<file path="src/rtl/ahb_apb_bridge_mc_pkg.sv">
// Shared constants for the AHB-Lite to multi-slave APB4 bridge: FSM encodings,
// AHB transfer/response codes and the write byte-strobe helper.
package ahb_apb_bridge_mc_pkg;

  localparam logic [2:0] ST_IDLE   = 3'd0;
  localparam logic [2:0] ST_WDATA  = 3'd1;
  localparam logic [2:0] ST_SETUP  = 3'd2;
  localparam logic [2:0] ST_ACCESS = 3'd3;
  localparam logic [2:0] ST_ERR1   = 3'd4;
  localparam logic [2:0] ST_ERR2   = 3'd5;

  localparam logic [1:0] HTRANS_IDLE   = 2'b00;
  localparam logic [1:0] HTRANS_BUSY   = 2'b01;
  localparam logic [1:0] HTRANS_NONSEQ = 2'b10;
  localparam logic [1:0] HTRANS_SEQ    = 2'b11;

  localparam logic [1:0] HRESP_OKAY  = 2'b00;
  localparam logic [1:0] HRESP_ERROR = 2'b01;

  // Strobe for a (1<<size)-byte beat at byte offset within the bus word; up to 8 lanes.
  function automatic logic [7:0] byte_strobe(input logic [2:0] size, input logic [2:0] offset);
    logic [15:0] mask;
    mask = (16'd1 << (16'd1 << size)) - 16'd1;
    mask = mask << offset;
    return mask[7:0];
  endfunction

endpackage

</file>
<file path="src/rtl/ahb_apb_bridge_mc_apb_slv_decoder.sv">
// Turns the registered slave index into a one-hot PSEL and steers the selected
// slave's PRDATA/PREADY/PSLVERR back to the bridge.
module apb_slv_decoder #(
  parameter int DATA_W  = 32,
  parameter int NUM_SLV = 4,
  parameter int SEL_W   = 2
) (
  input  logic [SEL_W-1:0]          idx,
  input  logic                      en,
  input  logic [NUM_SLV*DATA_W-1:0] prdata,
  input  logic [NUM_SLV-1:0]        pready,
  input  logic [NUM_SLV-1:0]        pslverr,
  output logic [NUM_SLV-1:0]        psel,
  output logic [DATA_W-1:0]         prdata_sel,
  output logic                      pready_sel,
  output logic                      pslverr_sel
);

  always_comb begin
    psel        = '0;
    prdata_sel  = '0;
    pready_sel  = 1'b0;
    pslverr_sel = 1'b0;
    for (int i = 0; i < NUM_SLV; i++) begin
      if (idx == SEL_W'(i)) begin
        psel[i]     = en;
        prdata_sel  = prdata[i*DATA_W +: DATA_W];
        pready_sel  = pready[i];
        pslverr_sel = pslverr[i];
      end
    end
  end

endmodule

</file>
<file path="src/rtl/ahb_apb_bridge_mc.sv">
// AHB-Lite slave to APB4 master bridge with slave decode, byte strobes, error
// responses (decode, size/alignment, PSLVERR, timeout) and back-to-back accepts.
module ahb_apb_bridge_mc
  import ahb_apb_bridge_mc_pkg::*;
#(
  parameter int ADDR_W      = 32,
  parameter int DATA_W      = 32,
  parameter int NUM_SLV     = 4,
  parameter int SLV_LSB     = 12,
  parameter int TIMEOUT_CYC = 16
) (
  input  logic                      HCLK,
  input  logic                      HRESET_n,
  input  logic                      HSEL,
  input  logic                      HREADYIN,
  input  logic                      HWRITE,
  input  logic [1:0]                HTRANS,
  input  logic [2:0]                HSIZE,
  input  logic [2:0]                HBURST,
  input  logic [ADDR_W-1:0]         HADDR,
  input  logic [DATA_W-1:0]         HWDATA,
  output logic [DATA_W-1:0]         HRDATA,
  output logic                      HREADYOUT,
  output logic [1:0]                HRESP,
  output logic [NUM_SLV-1:0]        PSELx,
  output logic                      PENABLE,
  output logic                      PWRITE,
  output logic [ADDR_W-1:0]         PADDR,
  output logic [DATA_W-1:0]         PWDATA,
  output logic [DATA_W/8-1:0]       PSTRB,
  input  logic [NUM_SLV*DATA_W-1:0] PRDATA,
  input  logic [NUM_SLV-1:0]        PREADY,
  input  logic [NUM_SLV-1:0]        PSLVERR
);

  localparam int SEL_W   = (NUM_SLV > 1) ? $clog2(NUM_SLV) : 1;
  localparam int STRB_W  = DATA_W / 8;
  localparam int OFF_W   = $clog2(STRB_W);
  localparam int CNT_W   = (TIMEOUT_CYC > 0) ? $clog2(TIMEOUT_CYC + 1) : 1;
  localparam int TO_LAST = (TIMEOUT_CYC > 0) ? TIMEOUT_CYC - 1 : 0;

  logic [2:0]        state;
  logic [2:0]        state_nxt;
  logic [SEL_W-1:0]  idx_q;
  logic [SEL_W-1:0]  haddr_idx;
  logic [CNT_W-1:0]  to_cnt;
  logic [DATA_W-1:0] hrdata_q;
  logic [DATA_W-1:0] prdata_sel;
  logic              pready_sel;
  logic              pslverr_sel;
  logic              psel_en;
  logic              hready_int;
  logic              accept;
  logic              done_ok;
  logic              rd_done;
  logic              timeout_hit;
  logic              idx_err;
  logic              size_err;
  logic              misalign;
  logic              pre_err;
  logic [7:0]        size_bytes;
  logic [2:0]        align_mask;
  logic [2:0]        offset;
  logic [7:0]        strb_full;
  logic [2:0]        accept_target;
  logic              unused;

  assign unused = ^{HBURST, HTRANS[0]};

  // Address-phase decode and legality checks, evaluated on every candidate accept
  assign haddr_idx  = HADDR[SLV_LSB +: SEL_W];
  assign idx_err    = 32'(haddr_idx) >= NUM_SLV;
  assign size_bytes = 8'd1 << HSIZE;
  assign size_err   = size_bytes > 8'(STRB_W);
  assign align_mask = size_bytes[2:0] - 3'd1;
  assign misalign   = |(HADDR[2:0] & align_mask);
  assign pre_err    = idx_err | size_err | misalign;
  assign offset     = 3'(HADDR[OFF_W-1:0]);
  assign strb_full  = byte_strobe(HSIZE, offset);

  assign done_ok     = (state == ST_ACCESS) && pready_sel && !pslverr_sel;
  assign rd_done     = done_ok && !PWRITE;
  assign timeout_hit = (TIMEOUT_CYC != 0) && (to_cnt == CNT_W'(TO_LAST));
  assign psel_en     = (state == ST_SETUP) || (state == ST_ACCESS);

  always_comb begin
    hready_int = 1'b0;
    case (state)
      ST_IDLE, ST_ERR2: hready_int = 1'b1;
      ST_ACCESS:        hready_int = done_ok;
      default:          hready_int = 1'b0;
    endcase
  end

  assign accept = HSEL && HREADYIN && HTRANS[1] && hready_int;

  always_comb begin
    accept_target = ST_SETUP;
    if (pre_err)
      accept_target = ST_ERR1;
    else if (HWRITE)
      accept_target = ST_WDATA;
  end

  always_comb begin
    state_nxt = state;
    case (state)
      ST_IDLE:  if (accept) state_nxt = accept_target;
      ST_WDATA: state_nxt = ST_SETUP;
      ST_SETUP: state_nxt = ST_ACCESS;
      ST_ACCESS: begin
        if (pready_sel) begin
          if (pslverr_sel)
            state_nxt = ST_ERR1;
          else if (accept)
            state_nxt = accept_target;
          else
            state_nxt = ST_IDLE;
        end else if (timeout_hit) begin
          state_nxt = ST_ERR1;
        end
      end
      ST_ERR1:  state_nxt = ST_ERR2;
      ST_ERR2:  state_nxt = accept ? accept_target : ST_IDLE;
      default:  state_nxt = ST_IDLE;
    endcase
  end

  // Control: FSM and wait-state counter
  always_ff @(posedge HCLK or negedge HRESET_n) begin
    if (!HRESET_n) begin
      state  <= ST_IDLE;
      to_cnt <= '0;
    end else begin
      state <= state_nxt;
      if (state_nxt == ST_SETUP && state != ST_SETUP)
        to_cnt <= '0;
      else if (state == ST_ACCESS && !pready_sel)
        to_cnt <= to_cnt + CNT_W'(1);
    end
  end

  // APB request registers: loaded only by a legal accept, stable through ACCESS
  always_ff @(posedge HCLK or negedge HRESET_n) begin
    if (!HRESET_n) begin
      idx_q    <= '0;
      PADDR    <= '0;
      PWRITE   <= 1'b0;
      PSTRB    <= '0;
      PWDATA   <= '0;
      hrdata_q <= '0;
    end else begin
      if (accept && !pre_err) begin
        idx_q  <= haddr_idx;
        PADDR  <= HADDR;
        PWRITE <= HWRITE;
        PSTRB  <= HWRITE ? strb_full[STRB_W-1:0] : '0;
      end
      if (state == ST_WDATA)
        PWDATA <= HWDATA;
      if (rd_done)
        hrdata_q <= prdata_sel;
    end
  end

  apb_slv_decoder #(
    .DATA_W  (DATA_W),
    .NUM_SLV (NUM_SLV),
    .SEL_W   (SEL_W)
  ) u_dec (
    .idx         (idx_q),
    .en          (psel_en),
    .prdata      (PRDATA),
    .pready      (PREADY),
    .pslverr     (PSLVERR),
    .psel        (PSELx),
    .prdata_sel  (prdata_sel),
    .pready_sel  (pready_sel),
    .pslverr_sel (pslverr_sel)
  );

  assign PENABLE   = (state == ST_ACCESS);
  assign HREADYOUT = hready_int;
  assign HRESP     = ((state == ST_ERR1) || (state == ST_ERR2)) ? HRESP_ERROR : HRESP_OKAY;
  assign HRDATA    = rd_done ? prdata_sel : hrdata_q;

endmodule

</file>
<file path="config.mk">
export PLATFORM = ihp-sg13g2
export DESIGN_NAME = ahb_apb_bridge_mc
export DESIGN_NICKNAME = d
export VERILOG_FILES = /design/src/rtl/ahb_apb_bridge_mc_pkg.sv /design/src/rtl/ahb_apb_bridge_mc_apb_slv_decoder.sv /design/src/rtl/ahb_apb_bridge_mc.sv
export SDC_FILE = /design/constraint.sdc
export NUM_CORES = 1
export LEC_CHECK = 0
export BUFFER_PORTS_ARGS = -buffer_cell sg13g2_buf_1
export CORE_ASPECT_RATIO = 1.4
export CORE_MARGIN = 25
export CORE_UTILIZATION = 35
export CTS_CLUSTER_DIAMETER = 60
export DETAILED_ROUTE_END_ITERATION = 16
export PLACE_DENSITY = 0.61
export SLEW_MARGIN = 5
export SYNTH_ARGS = -nofsm -noshare
export SYNTH_HDL_FRONTEND = slang
export SYNTH_SLANG_ARGS = --single-unit
</file>
<file path="constraint.sdc">
create_clock -name HCLK -period 3.4 [get_ports HCLK]
set_input_delay 0.51 -clock HCLK [delete_from_list [all_inputs] [get_ports HCLK]]
set_output_delay 0.51 -clock HCLK [all_outputs]
set_load 0.01 [all_outputs]
</file>
==> results of run 1 <==
-- logic make-up after synthesis --
| group | Yosys count | share of synthesized area [%] |
|---|---|---|
| AO/OA/AOI/OAI | 12 | 1.16 |
| AND/OR/NAND/NOR | 41 | 4.19 |
| other | 1 | 0.0762 |
| buffers and inverters | 34 | 4.17 |
| multiplexers | 137 | 33.4 |
| XOR/XNOR | 6 | 0.914 |
| flip-flops | 109 | 56.1 |
-- synth_stat cells (2+ instances only) --
cell,number
mux2_1,102
o21ai_1,5
buf_1,13
mux4_1,35
a21oi_1,6
nor4_1,3
buf_16,3
buf_4,3
xnor2_1,5
inv_1,8
nand2b_1,4
and3_1,2
nor2_1,5
nand2_1,3
buf_2,5
nor2b_1,4
nor3_1,12
dfrbpq_1,109
-- worst paths after layout --
kind                                               end  slack, ns  depth (start not counted)
min in group asynchronous        PWDATA[2]$_DFFE_PN0P_       0.51                          1
worst min-delay path             PADDR[25]$_DFFE_PN0P_       0.31                          1
worst max-delay path                        HRDATA[24]       0.78                          7
max in group asynchronous        to_cnt[3]$_DFFE_PN0P_       2.00                          5
worst min register to register   PADDR[25]$_DFFE_PN0P_       0.31                          1
worst max register to register  hrdata_q[24]$_DFF_PN0_       1.57                          6
-- through the flow --
stage / util, % / area [sq um] / instances / worst slack (ns)
after floorplan: - / 9530 / 340 / 1.60
after global placement: 44.2 / 11800 / 678 / 0.942
after detailed placement: 44.2 / 11800 / 678 / 0.899
after CTS: 47.1 / 12600 / 698 / 0.758
after global routing: 47.1 / 12600 / 698 / 0.646
final: 47.1 / 12600 / 698 / 0.781
-- per-layer routing --
metal	GRT usage [%]	wire length (um)	share of wire, %	vias up
Metal5	0	0	0	-
Metal4	0.254	358	1.3	0
Metal3	11.3	11400	43	42
Metal2	19.8	15100	56	1893
Metal1	-	-	-	2099
-- final cells by class --
class / count / area, sq um / share of cell area [%]
Multi-Input combinational cell: 196 / 3780 / 30.1
Sequential cell: 109 / 5340 / 42.4
Clock inverter: 3 / 16.3 / 0.130
Tie cell: 1 / 7.26 / 0.0577
Inverter: 9 / 54.4 / 0.433
Clock buffer: 17 / 749 / 5.96
Timing Repair Buffer: 363 / 2630 / 20.9
-- power by group --
part           total [mW]  internal [mW]  switching [mW]
logic                1.63          0.873           0.758
registers            2.66           2.50           0.160
clock network        1.07          0.706           0.364
-- worst max-delay path, delay by kind of cell (launching register included) --
kind	cells	cell delay (ns)
multiplexers	2	0.44
flip-flops	1	0.22
buffers and inverters	5	1.15
-- registers in the layout (all words and copies together) (netlist names) --
name and count:
to_cnt 5, PWDATA 32, PSTRB 4, PWRITE 1
PADDR 32, hrdata_q 32, state 3
-- cell usage in the layout (no fill, tap or decap), drive strengths merged --
| master | n |
|---|---|
| buf | 380 |
| dfrbpq | 109 |
| mux2 | 102 |
| mux4 | 35 |
| nor3 | 12 |
| inv | 12 |
| a21oi | 6 |
| nor2 | 6 |
| xnor2 | 5 |
| o21ai | 5 |
| nor2b | 5 |
| nand2b | 4 |
| nand2 | 4 |
| nor4 | 4 |
| and3 | 2 |
| a22oi | 1 |
| nand3 | 1 |
| or3 | 1 |
| nand4 | 1 |
| nand3b | 1 |
| xor2 | 1 |
| tielo | 1 |
==> reports/results.ini, run 1 <==
[die]
dieArea_sq_um=46400
io_pins=322
num_rows=51
die_x_um=189
initial_utilization_pct=35.6
core_area_sq_um=26700
taps=0
fp.dieH_um=245

[sta]
finalHoldViolCount=0
finalSetupTns_ns=0
finClkSkew_ns=0.00363
setup_viol=0
drv_slew=0
rsz0062_at_grt=no
timing.hold.ws_ns=0.313
finalCritPeriodShare_pct=77.0
slew_headroom_pct=77.9
tightest_slew_ns=0.555
finalCriticalPeriod_ns=2.62
drv_fanout=1
max_freq_mhz=382

[placement]
port_buffers=316
place_congestion=0.602
dpl.hpwl_mm=23.4

[setup_path]
startpoint_type=flop
required_ns=2.89
crit_fanout=8
crit_chain=buf_1, buf_1, buf_1, buf_1, mux4_1, mux2_1, buf_1
crit_slowest_cell=mux4_1
critical_path.max_stage_delay_ns=0.31
crit_type=reg2out
arrival_ns=2.11
endpoint_kind=output port
rr_startpoint=PADDR[12]$_DFFE_PN0P_
setup.worst_path.start=PADDR[12]$_DFFE_PN0P_
critPathMostFrequentCell=buf_1

[run_status]
violations=fanout limit
status=finished, violations left

[hold_path]
holdCritStartpoint=PADDR[25]$_DFFE_PN0P_
hp-class=reg2reg

[clocking]
root_buffer=buf_8
cts_buffers=17
clock-sinks=109
cts_setup_buffers=0
cts_tree=done
cts_buffer_depth=2
cts_max_level=4
ctsResizeCount=0
cts.clk_slew.worst_paths_ns=0.03
clock_latency_ns=0.29
holdBufCountCts=0

[route]
vias=4034
drtIter0Drc=177
drc=0
drt_pass1_iterations=4
drt_wl_total_mm=26.9
postRouteAntennaNets=0
detail_route.wl_per_cell_um=38.5
via_per_inst=5.78

[synthesis]
synth.avg_cell_area_sq_um=28.0
ys_ff_latch=109
yosysUniqueCellTypes=31
mappedNetlistNets=553
yosys-top-cells-area=dfrbpq_1 56%, mux2_1 19%, mux4_1 14%
syn_inst=340
syn_area_sq_um=9530
ys_seq_area_share_pct=56.1
ys_warn_count=1
ys.flop_type=dfrbpq_1
yosysTopAreaCell=dfrbpq_1
synth_top_area_share_pct=56.1

[pwr]
vdd_drop_max_mv=2.83
cellLeakagePower_nw=963
power_density_nw_per_um2=426
power_mw=5.36

[layout]
antenna_cells=0
final_net_count=910
drive_gt1_share_pct=3.15
nFillCells=1536
syn_to_final_growth_pct=32.1

[global_route]
antenna_found_initial=0
grt_overflow=0
grt_pass1_vias=4500
grt_usage_pct=7.62
grt_max_degree=17
grt_pass1_wl_mm=38.4

[flow_run]
max_cap_violations=0

Note: power is estimated with default switching activity, not from simulation.
==> run 2, diff against run 1 <==
ABC_AREA = 1   (was unset)
clock period = 2.7 ns   (was 3.4 ns; I/O delays follow)
==> reports/results.ini, run 2 <==
[sta]
finClkSkew_ns=0.00741
finalCritPeriodShare_pct=89.4
tightest_slew_ns=0.349
finalSetupTns_ns=0
slew_headroom_pct=86.1
rsz0062_at_grt=no
timing.hold.ws_ns=0.291
finalHoldViolCount=0
drv_slew=0
drv_fanout=1
max_freq_mhz=414
finalCriticalPeriod_ns=2.41
setup_viol=0
fin_ws_ns=0.285

[clocking]
holdBufCountCts=0
clock_latency_ns=0.30
cts_tree=done
root_buffer=buf_8
cts_buffer_depth=2
cts_max_level=4
clock-sinks=109
ctsResizeCount=0
cts.clk_slew.worst_paths_ns=0.03
cts_buffers=17
cts_setup_buffers=0

[layout]
layout.cells.non_filler=839
layout_common_cells=375 x buf_1, 109 x dfrbpq_1, 65 x a22oi_1
final_net_count=1051
reg_top3=PADDR (32), PWDATA (32), hrdata_q (32)
antenna_cells=0
drive_gt1_share_pct=4.77
syn_to_final_growth_pct=34.3
final_common_cell=buf_1
final-seq-area_sq_um=5340
nFillCells=1526
multiInputGateArea_sq_um=3460

[synthesis]
synth.avg_cell_area_sq_um=19.6
yosysTopAreaCell=dfrbpq_1
synthSimpleGateAreaFrac_pct=12.3
yosysUniqueCellTypes=30
mappedNetlistNets=686
ys.flop_type=dfrbpq_1
ys_seq_area_share_pct=57.6
synth_comb_area_leader=compound AO/OA/AOI/OAI gates
synth_compound_area_share_pct=12.8
yosys-top-cells-area=dfrbpq_1 58%, mux2_1 12%, a22oi_1 7.6%
syn_area_sq_um=9270
synth_top_area_share_pct=57.6
synth-xor-area-share_pct=0.470
ys_warn_count=1
ys_ff_latch=109
synthMuxAreaShare_pct=11.7
yosysMostFrequentCell=dfrbpq_1
synthTopCellsByCount=109 x dfrbpq_1, 65 x a22oi_1, 60 x mux2_1, 46 x nor2_1, 40 x a21oi_1
syn_inst=473

[placement]
dpl.hpwl_mm=24.8
place_ws_ns=0.546
numPlacedInstances=819
port_buffers=316
place_congestion=0.608

[die]
taps=0
core_area_sq_um=25900
dieArea_sq_um=45500
initial_utilization_pct=35.9
io_pins=322
num_rows=50
die_x_um=188
fp.dieH_um=243

[hold_path]
holdCritStartpoint=HADDR[13]
hold_path_depth=3
whs_endpoint=PADDR[13]$_DFFE_PN0P_
hp-class=in2reg

[setup_path]
crit_fanout=8
arrival_ns=2.01
startpoint_type=flop
rr_startpoint=PADDR[12]$_DFFE_PN0P_
regToRegEndpoint=PADDR[25]$_DFFE_PN0P_
crit_chain=nor2_2, nand2_2, nand2_2, nor2_2, nand3_1, nor2_1, buf_2, buf_1, nor2_1, a21oi_1, buf_1
setup.worst_path.start=PADDR[12]$_DFFE_PN0P_
critical_path.max_stage_delay_ns=0.31
crit_slowest_cell=dfrbpq_1
r2r_cells=10
endpoint_kind=output port
crit_type=reg2out
required_ns=2.30
ff2ff_setup_slack_ns=0.89

[route]
drt-metal2-wl_mm=16.4
drt_pass1_iterations=4
routed-wl-metal4_um=756
drtIter0Drc=299
via_per_inst=5.78
drt_wl_total_mm=28.5
highest_layer=Metal4
dr_wl_metal3_mm=11.3
drc=0
vias=4851
postRouteAntennaNets=0
detail_route.wl_per_cell_um=33.9

[flow_run]
max_cap_violations=0

[global_route]
grt_max_degree=17
grt_pass1_vias=5074
grt_usage_pct=8.17
grt_overflow=0
antenna_found_initial=0
grt_pass1_wl_mm=40.7

[pwr]
cellLeakagePower_nw=909
vdd_drop_max_mv=6.31
power_density_nw_per_um2=564

[run_status]
violations=fanout limit
status=finished, violations left

[run 2: changes by cell type after synthesis, sizes merged, moves of 5 or more]
cell	before	now
and2	0	33
o21ai	5	10
nand2	4	23
nand3	1	6
mux4	35	0
mux2	102	60
inv	9	19
a21oi	6	40
buf	25	32
nor3	12	1
a22oi	1	65
nor2	6	50
[run 2: power by group]
group          internal (mW)  switching, mW
sequential              3.24          0.220
combinational          0.980           1.24
clock                  0.890          0.459
total                   5.11           1.92
[run 2: layout make-up]
type                            instances  share of cell area (%)
Sequential cell                       109                    42.9
Timing Repair Buffer                  378                    22.2
Clock buffer                           17                    6.02
Clock inverter                          3                   0.131
Inverter                               19                   0.933
Multi-Input combinational cell        312                    27.8
Tie cell                                1                  0.0583
[run 2: worst max path at each step]
stage          cells after the start         end  slack, ns
5_1_grt                           11   HRDATA[5]       0.02
2_1_floorplan                     10  HRDATA[10]       1.15
6_report                          11   HRDATA[5]       0.29
4_1_cts                           11   HRDATA[5]       0.23
3_5_place_dp                      12   HRDATA[3]       0.55
3_3_place_gp                      12   HRDATA[5]       0.56
[run 2: kinds of logic after synthesis]
logic type,Yosys count
buffers and inverters,51
AOI/OAI and AO/OA,117
and+or+nand+nor,132
DFF,109
muxes,60
xor gates and xnor gates,3
other,1
[run 2: metrics by stage]
| stage | util (%) | instance area [sq um] | power, mW |
|---|---|---|---|
| global placement | 45.2 | 11700 | 5.68 |
| global route | 48.2 | 12500 | 7.42 |
| finish | 48.2 | 12500 | 7.03 |
| detailed placement | 45.2 | 11700 | 5.74 |
| floorplan | - | 9270 | 4.77 |
| CTS | 48.2 | 12500 | 7.12 |
[run 2: worst max-delay path: cells and delay by family (launching register included)]
family | cells | cell delay, ns
and+or+nand+nor | 7 | 0.83
buffers and inverters | 3 | 0.48
DFF | 1 | 0.31
AOI/OAI and AO/OA | 1 | 0.10
[run 2: per-layer routing]
| metal | GRT usage [%] | vias up |
|---|---|---|
| Metal1 | - | 2484 |
| Metal3 | 11.7 | 130 |
| Metal5 | 0 | - |
| Metal2 | 22.2 | 2237 |
| Metal4 | 0 | 0 |
==> run 3, diff against run 2 <==
BUFFER_PORTS_ARGS = -buffer_cell sg13g2_buf_4   (was -buffer_cell sg13g2_buf_1)
CORE_UTILIZATION = 46   (was 35)
PLACE_DENSITY = 0.78   (was 0.61)
==> reports/results.ini, run 3 (same netlist as run 2, synthesis figures left out) <==
[route]
drt_wl_total_mm=29.4
dr_wl_metal3_mm=12.0
via_per_inst=5.81
postRouteAntennaNets=0
drt_pass1_iterations=4
drtIter0Drc=240
drt-metal2-wl_mm=16.6
detail_route.wl_per_cell_um=35.4
vias=4833
routed-wl-metal4_um=850
drc=0

[global_route]
grt_overflow=0
grt_usage_pct=10.5
grt_max_degree=17
grt_pass1_wl_mm=41.8
grt_pass1_vias=5080
antenna_found_initial=0

[placement]
placedInstanceArea_sq_um=13900
dpl.hpwl_mm=25.7
place_congestion=0.642
port_buffers=316
place_ws_ns=0.489

[setup_path]
crit_fanout=8
rr_startpoint=PADDR[12]$_DFFE_PN0P_
crit_slowest_cell=dfrbpq_1
endpoint_kind=output port
startpoint_type=flop
regToRegEndpoint=PADDR[26]$_DFFE_PN0P_
ff2ff_setup_slack_ns=0.88
setup.worst_path.start=PADDR[12]$_DFFE_PN0P_
r2r_cells=10
critical_path.max_stage_delay_ns=0.32
crit_chain=nor2_2, nand2_2, nand2_2, nor2_2, nand3_1, nor2_1, buf_1, buf_1, nor2_1, a21oi_1, buf_4
crit_type=reg2out
arrival_ns=2.03
required_ns=2.30

[pwr]
p_switching_mw=2.01
vdd_drop_max_mv=6.95
cellLeakagePower_nw=474
power_frac_comb_pct=37.2
p_sw_share_pct=26.1
power_density_nw_per_um2=524
power.internal_mw=5.69
p_seq_share_pct=45.5
clkPwrFrac_pct=17.4

[layout]
final_net_count=1044
reg_top3=PADDR (32), PWDATA (32), hrdata_q (32)
drive_gt1_share_pct=42.7
stdcell_area_sq_um=14700
final-seq-area_sq_um=5340
multiInputGateArea_sq_um=3460
finish.utilization_pct=73.9
nFillCells=857
layout_common_cells=316 x buf_4, 109 x dfrbpq_1, 65 x a22oi_1
syn_to_final_growth_pct=58.5
antenna_cells=0
final_common_cell=buf_4

[flow_run]
max_cap_violations=0

[sta]
slew_headroom_pct=85.4
finalCriticalPeriod_ns=2.43
fin_ws_ns=0.267
drv_fanout=1
finalCritPeriodShare_pct=90.1
setup_viol=0
max_freq_mhz=411
finalHoldViolCount=0
drv_slew=0
finalSetupTns_ns=0
finClkSkew_ns=0.00668
rsz0062_at_grt=no
tightest_slew_ns=0.367

[die]
core_area_sq_um=19900
die_x_um=170
initial_utilization_pct=46.6
num_rows=44
dieArea_sq_um=37100
fp.dieH_um=218
io_pins=322
taps=0

[clocking]
ctsResizeCount=0
cts_setup_buffers=0
cts_buffer_depth=2
cts.clk_slew.worst_paths_ns=0.03
cts_buffers=17
root_buffer=buf_8
clock-sinks=109
cts_max_level=4
clock_latency_ns=0.30
cts_tree=done
holdBufCountCts=0

[run_status]
violations=fanout limit
status=finished, violations left

[hold_path]
hp-class=in2reg
hold_path_depth=3
holdCritStartpoint=HADDR[12]
whs_endpoint=PADDR[12]$_DFFE_PN0P_

-- run 3: worst max path at each step --
stage | to | slack, ns
2_1_floorplan | HRDATA[10] | 1.15
3_3_place_gp | HRDATA[14] | 0.53
3_5_place_dp | HRDATA[31] | 0.49
4_1_cts | HRDATA[10] | 0.22
5_1_grt | HRDATA[31] | 0.05
6_report | HRDATA[17] | 0.27
-- run 3: stage by stage --
stage	hold WS [ns]	total power, mW	cells
after floorplan	0.291	4.77	473
after global placement	0.280	6.31	812
after detailed placement	0.291	6.39	812
after CTS	0.274	7.76	832
after global routing	0.266	8.05	832
final	0.289	7.70	832
-- run 3: per-layer routing --
metal	global-route usage, %	part of all wire, %	vias up
Metal2	28.4	57	2291
Metal3	14.7	41	78
Metal5	0	0	-
Metal1	-	-	2464
Metal4	0.228	2.9	0
-- run 3: worst max-delay path, delay by kind of cell, from the launching register on --
family                 cells  cell delay [ns]
flip-flops                 1             0.32
AND/OR/NAND/NOR            7             0.82
AO/OA/AOI/OAI              1             0.10
buffers and inverters      3             0.49
-- run 3: area by class of cell --
type                            count  area share [%]
Timing Repair Buffer              371            34.1
Multi-Input combinational cell    312            23.5
Tie cell                            1          0.0494
Clock buffer                       17            5.10
Inverter                           19           0.790
Sequential cell                   109            36.3
Clock inverter                      3           0.111
-- run 3: power by group through the flow --
| stage | logic [mW] | clock network, mW | registers (mW) |
|---|---|---|---|
| after floorplan | 1.24 | 0 | 3.53 |
| after global placement | 2.82 | 0 | 3.49 |
| after detailed placement | 2.87 | 0 | 3.52 |
| after CTS | 2.90 | 1.35 | 3.51 |
| after global routing | 3.09 | 1.41 | 3.55 |
| final | 2.86 | 1.34 | 3.50 |
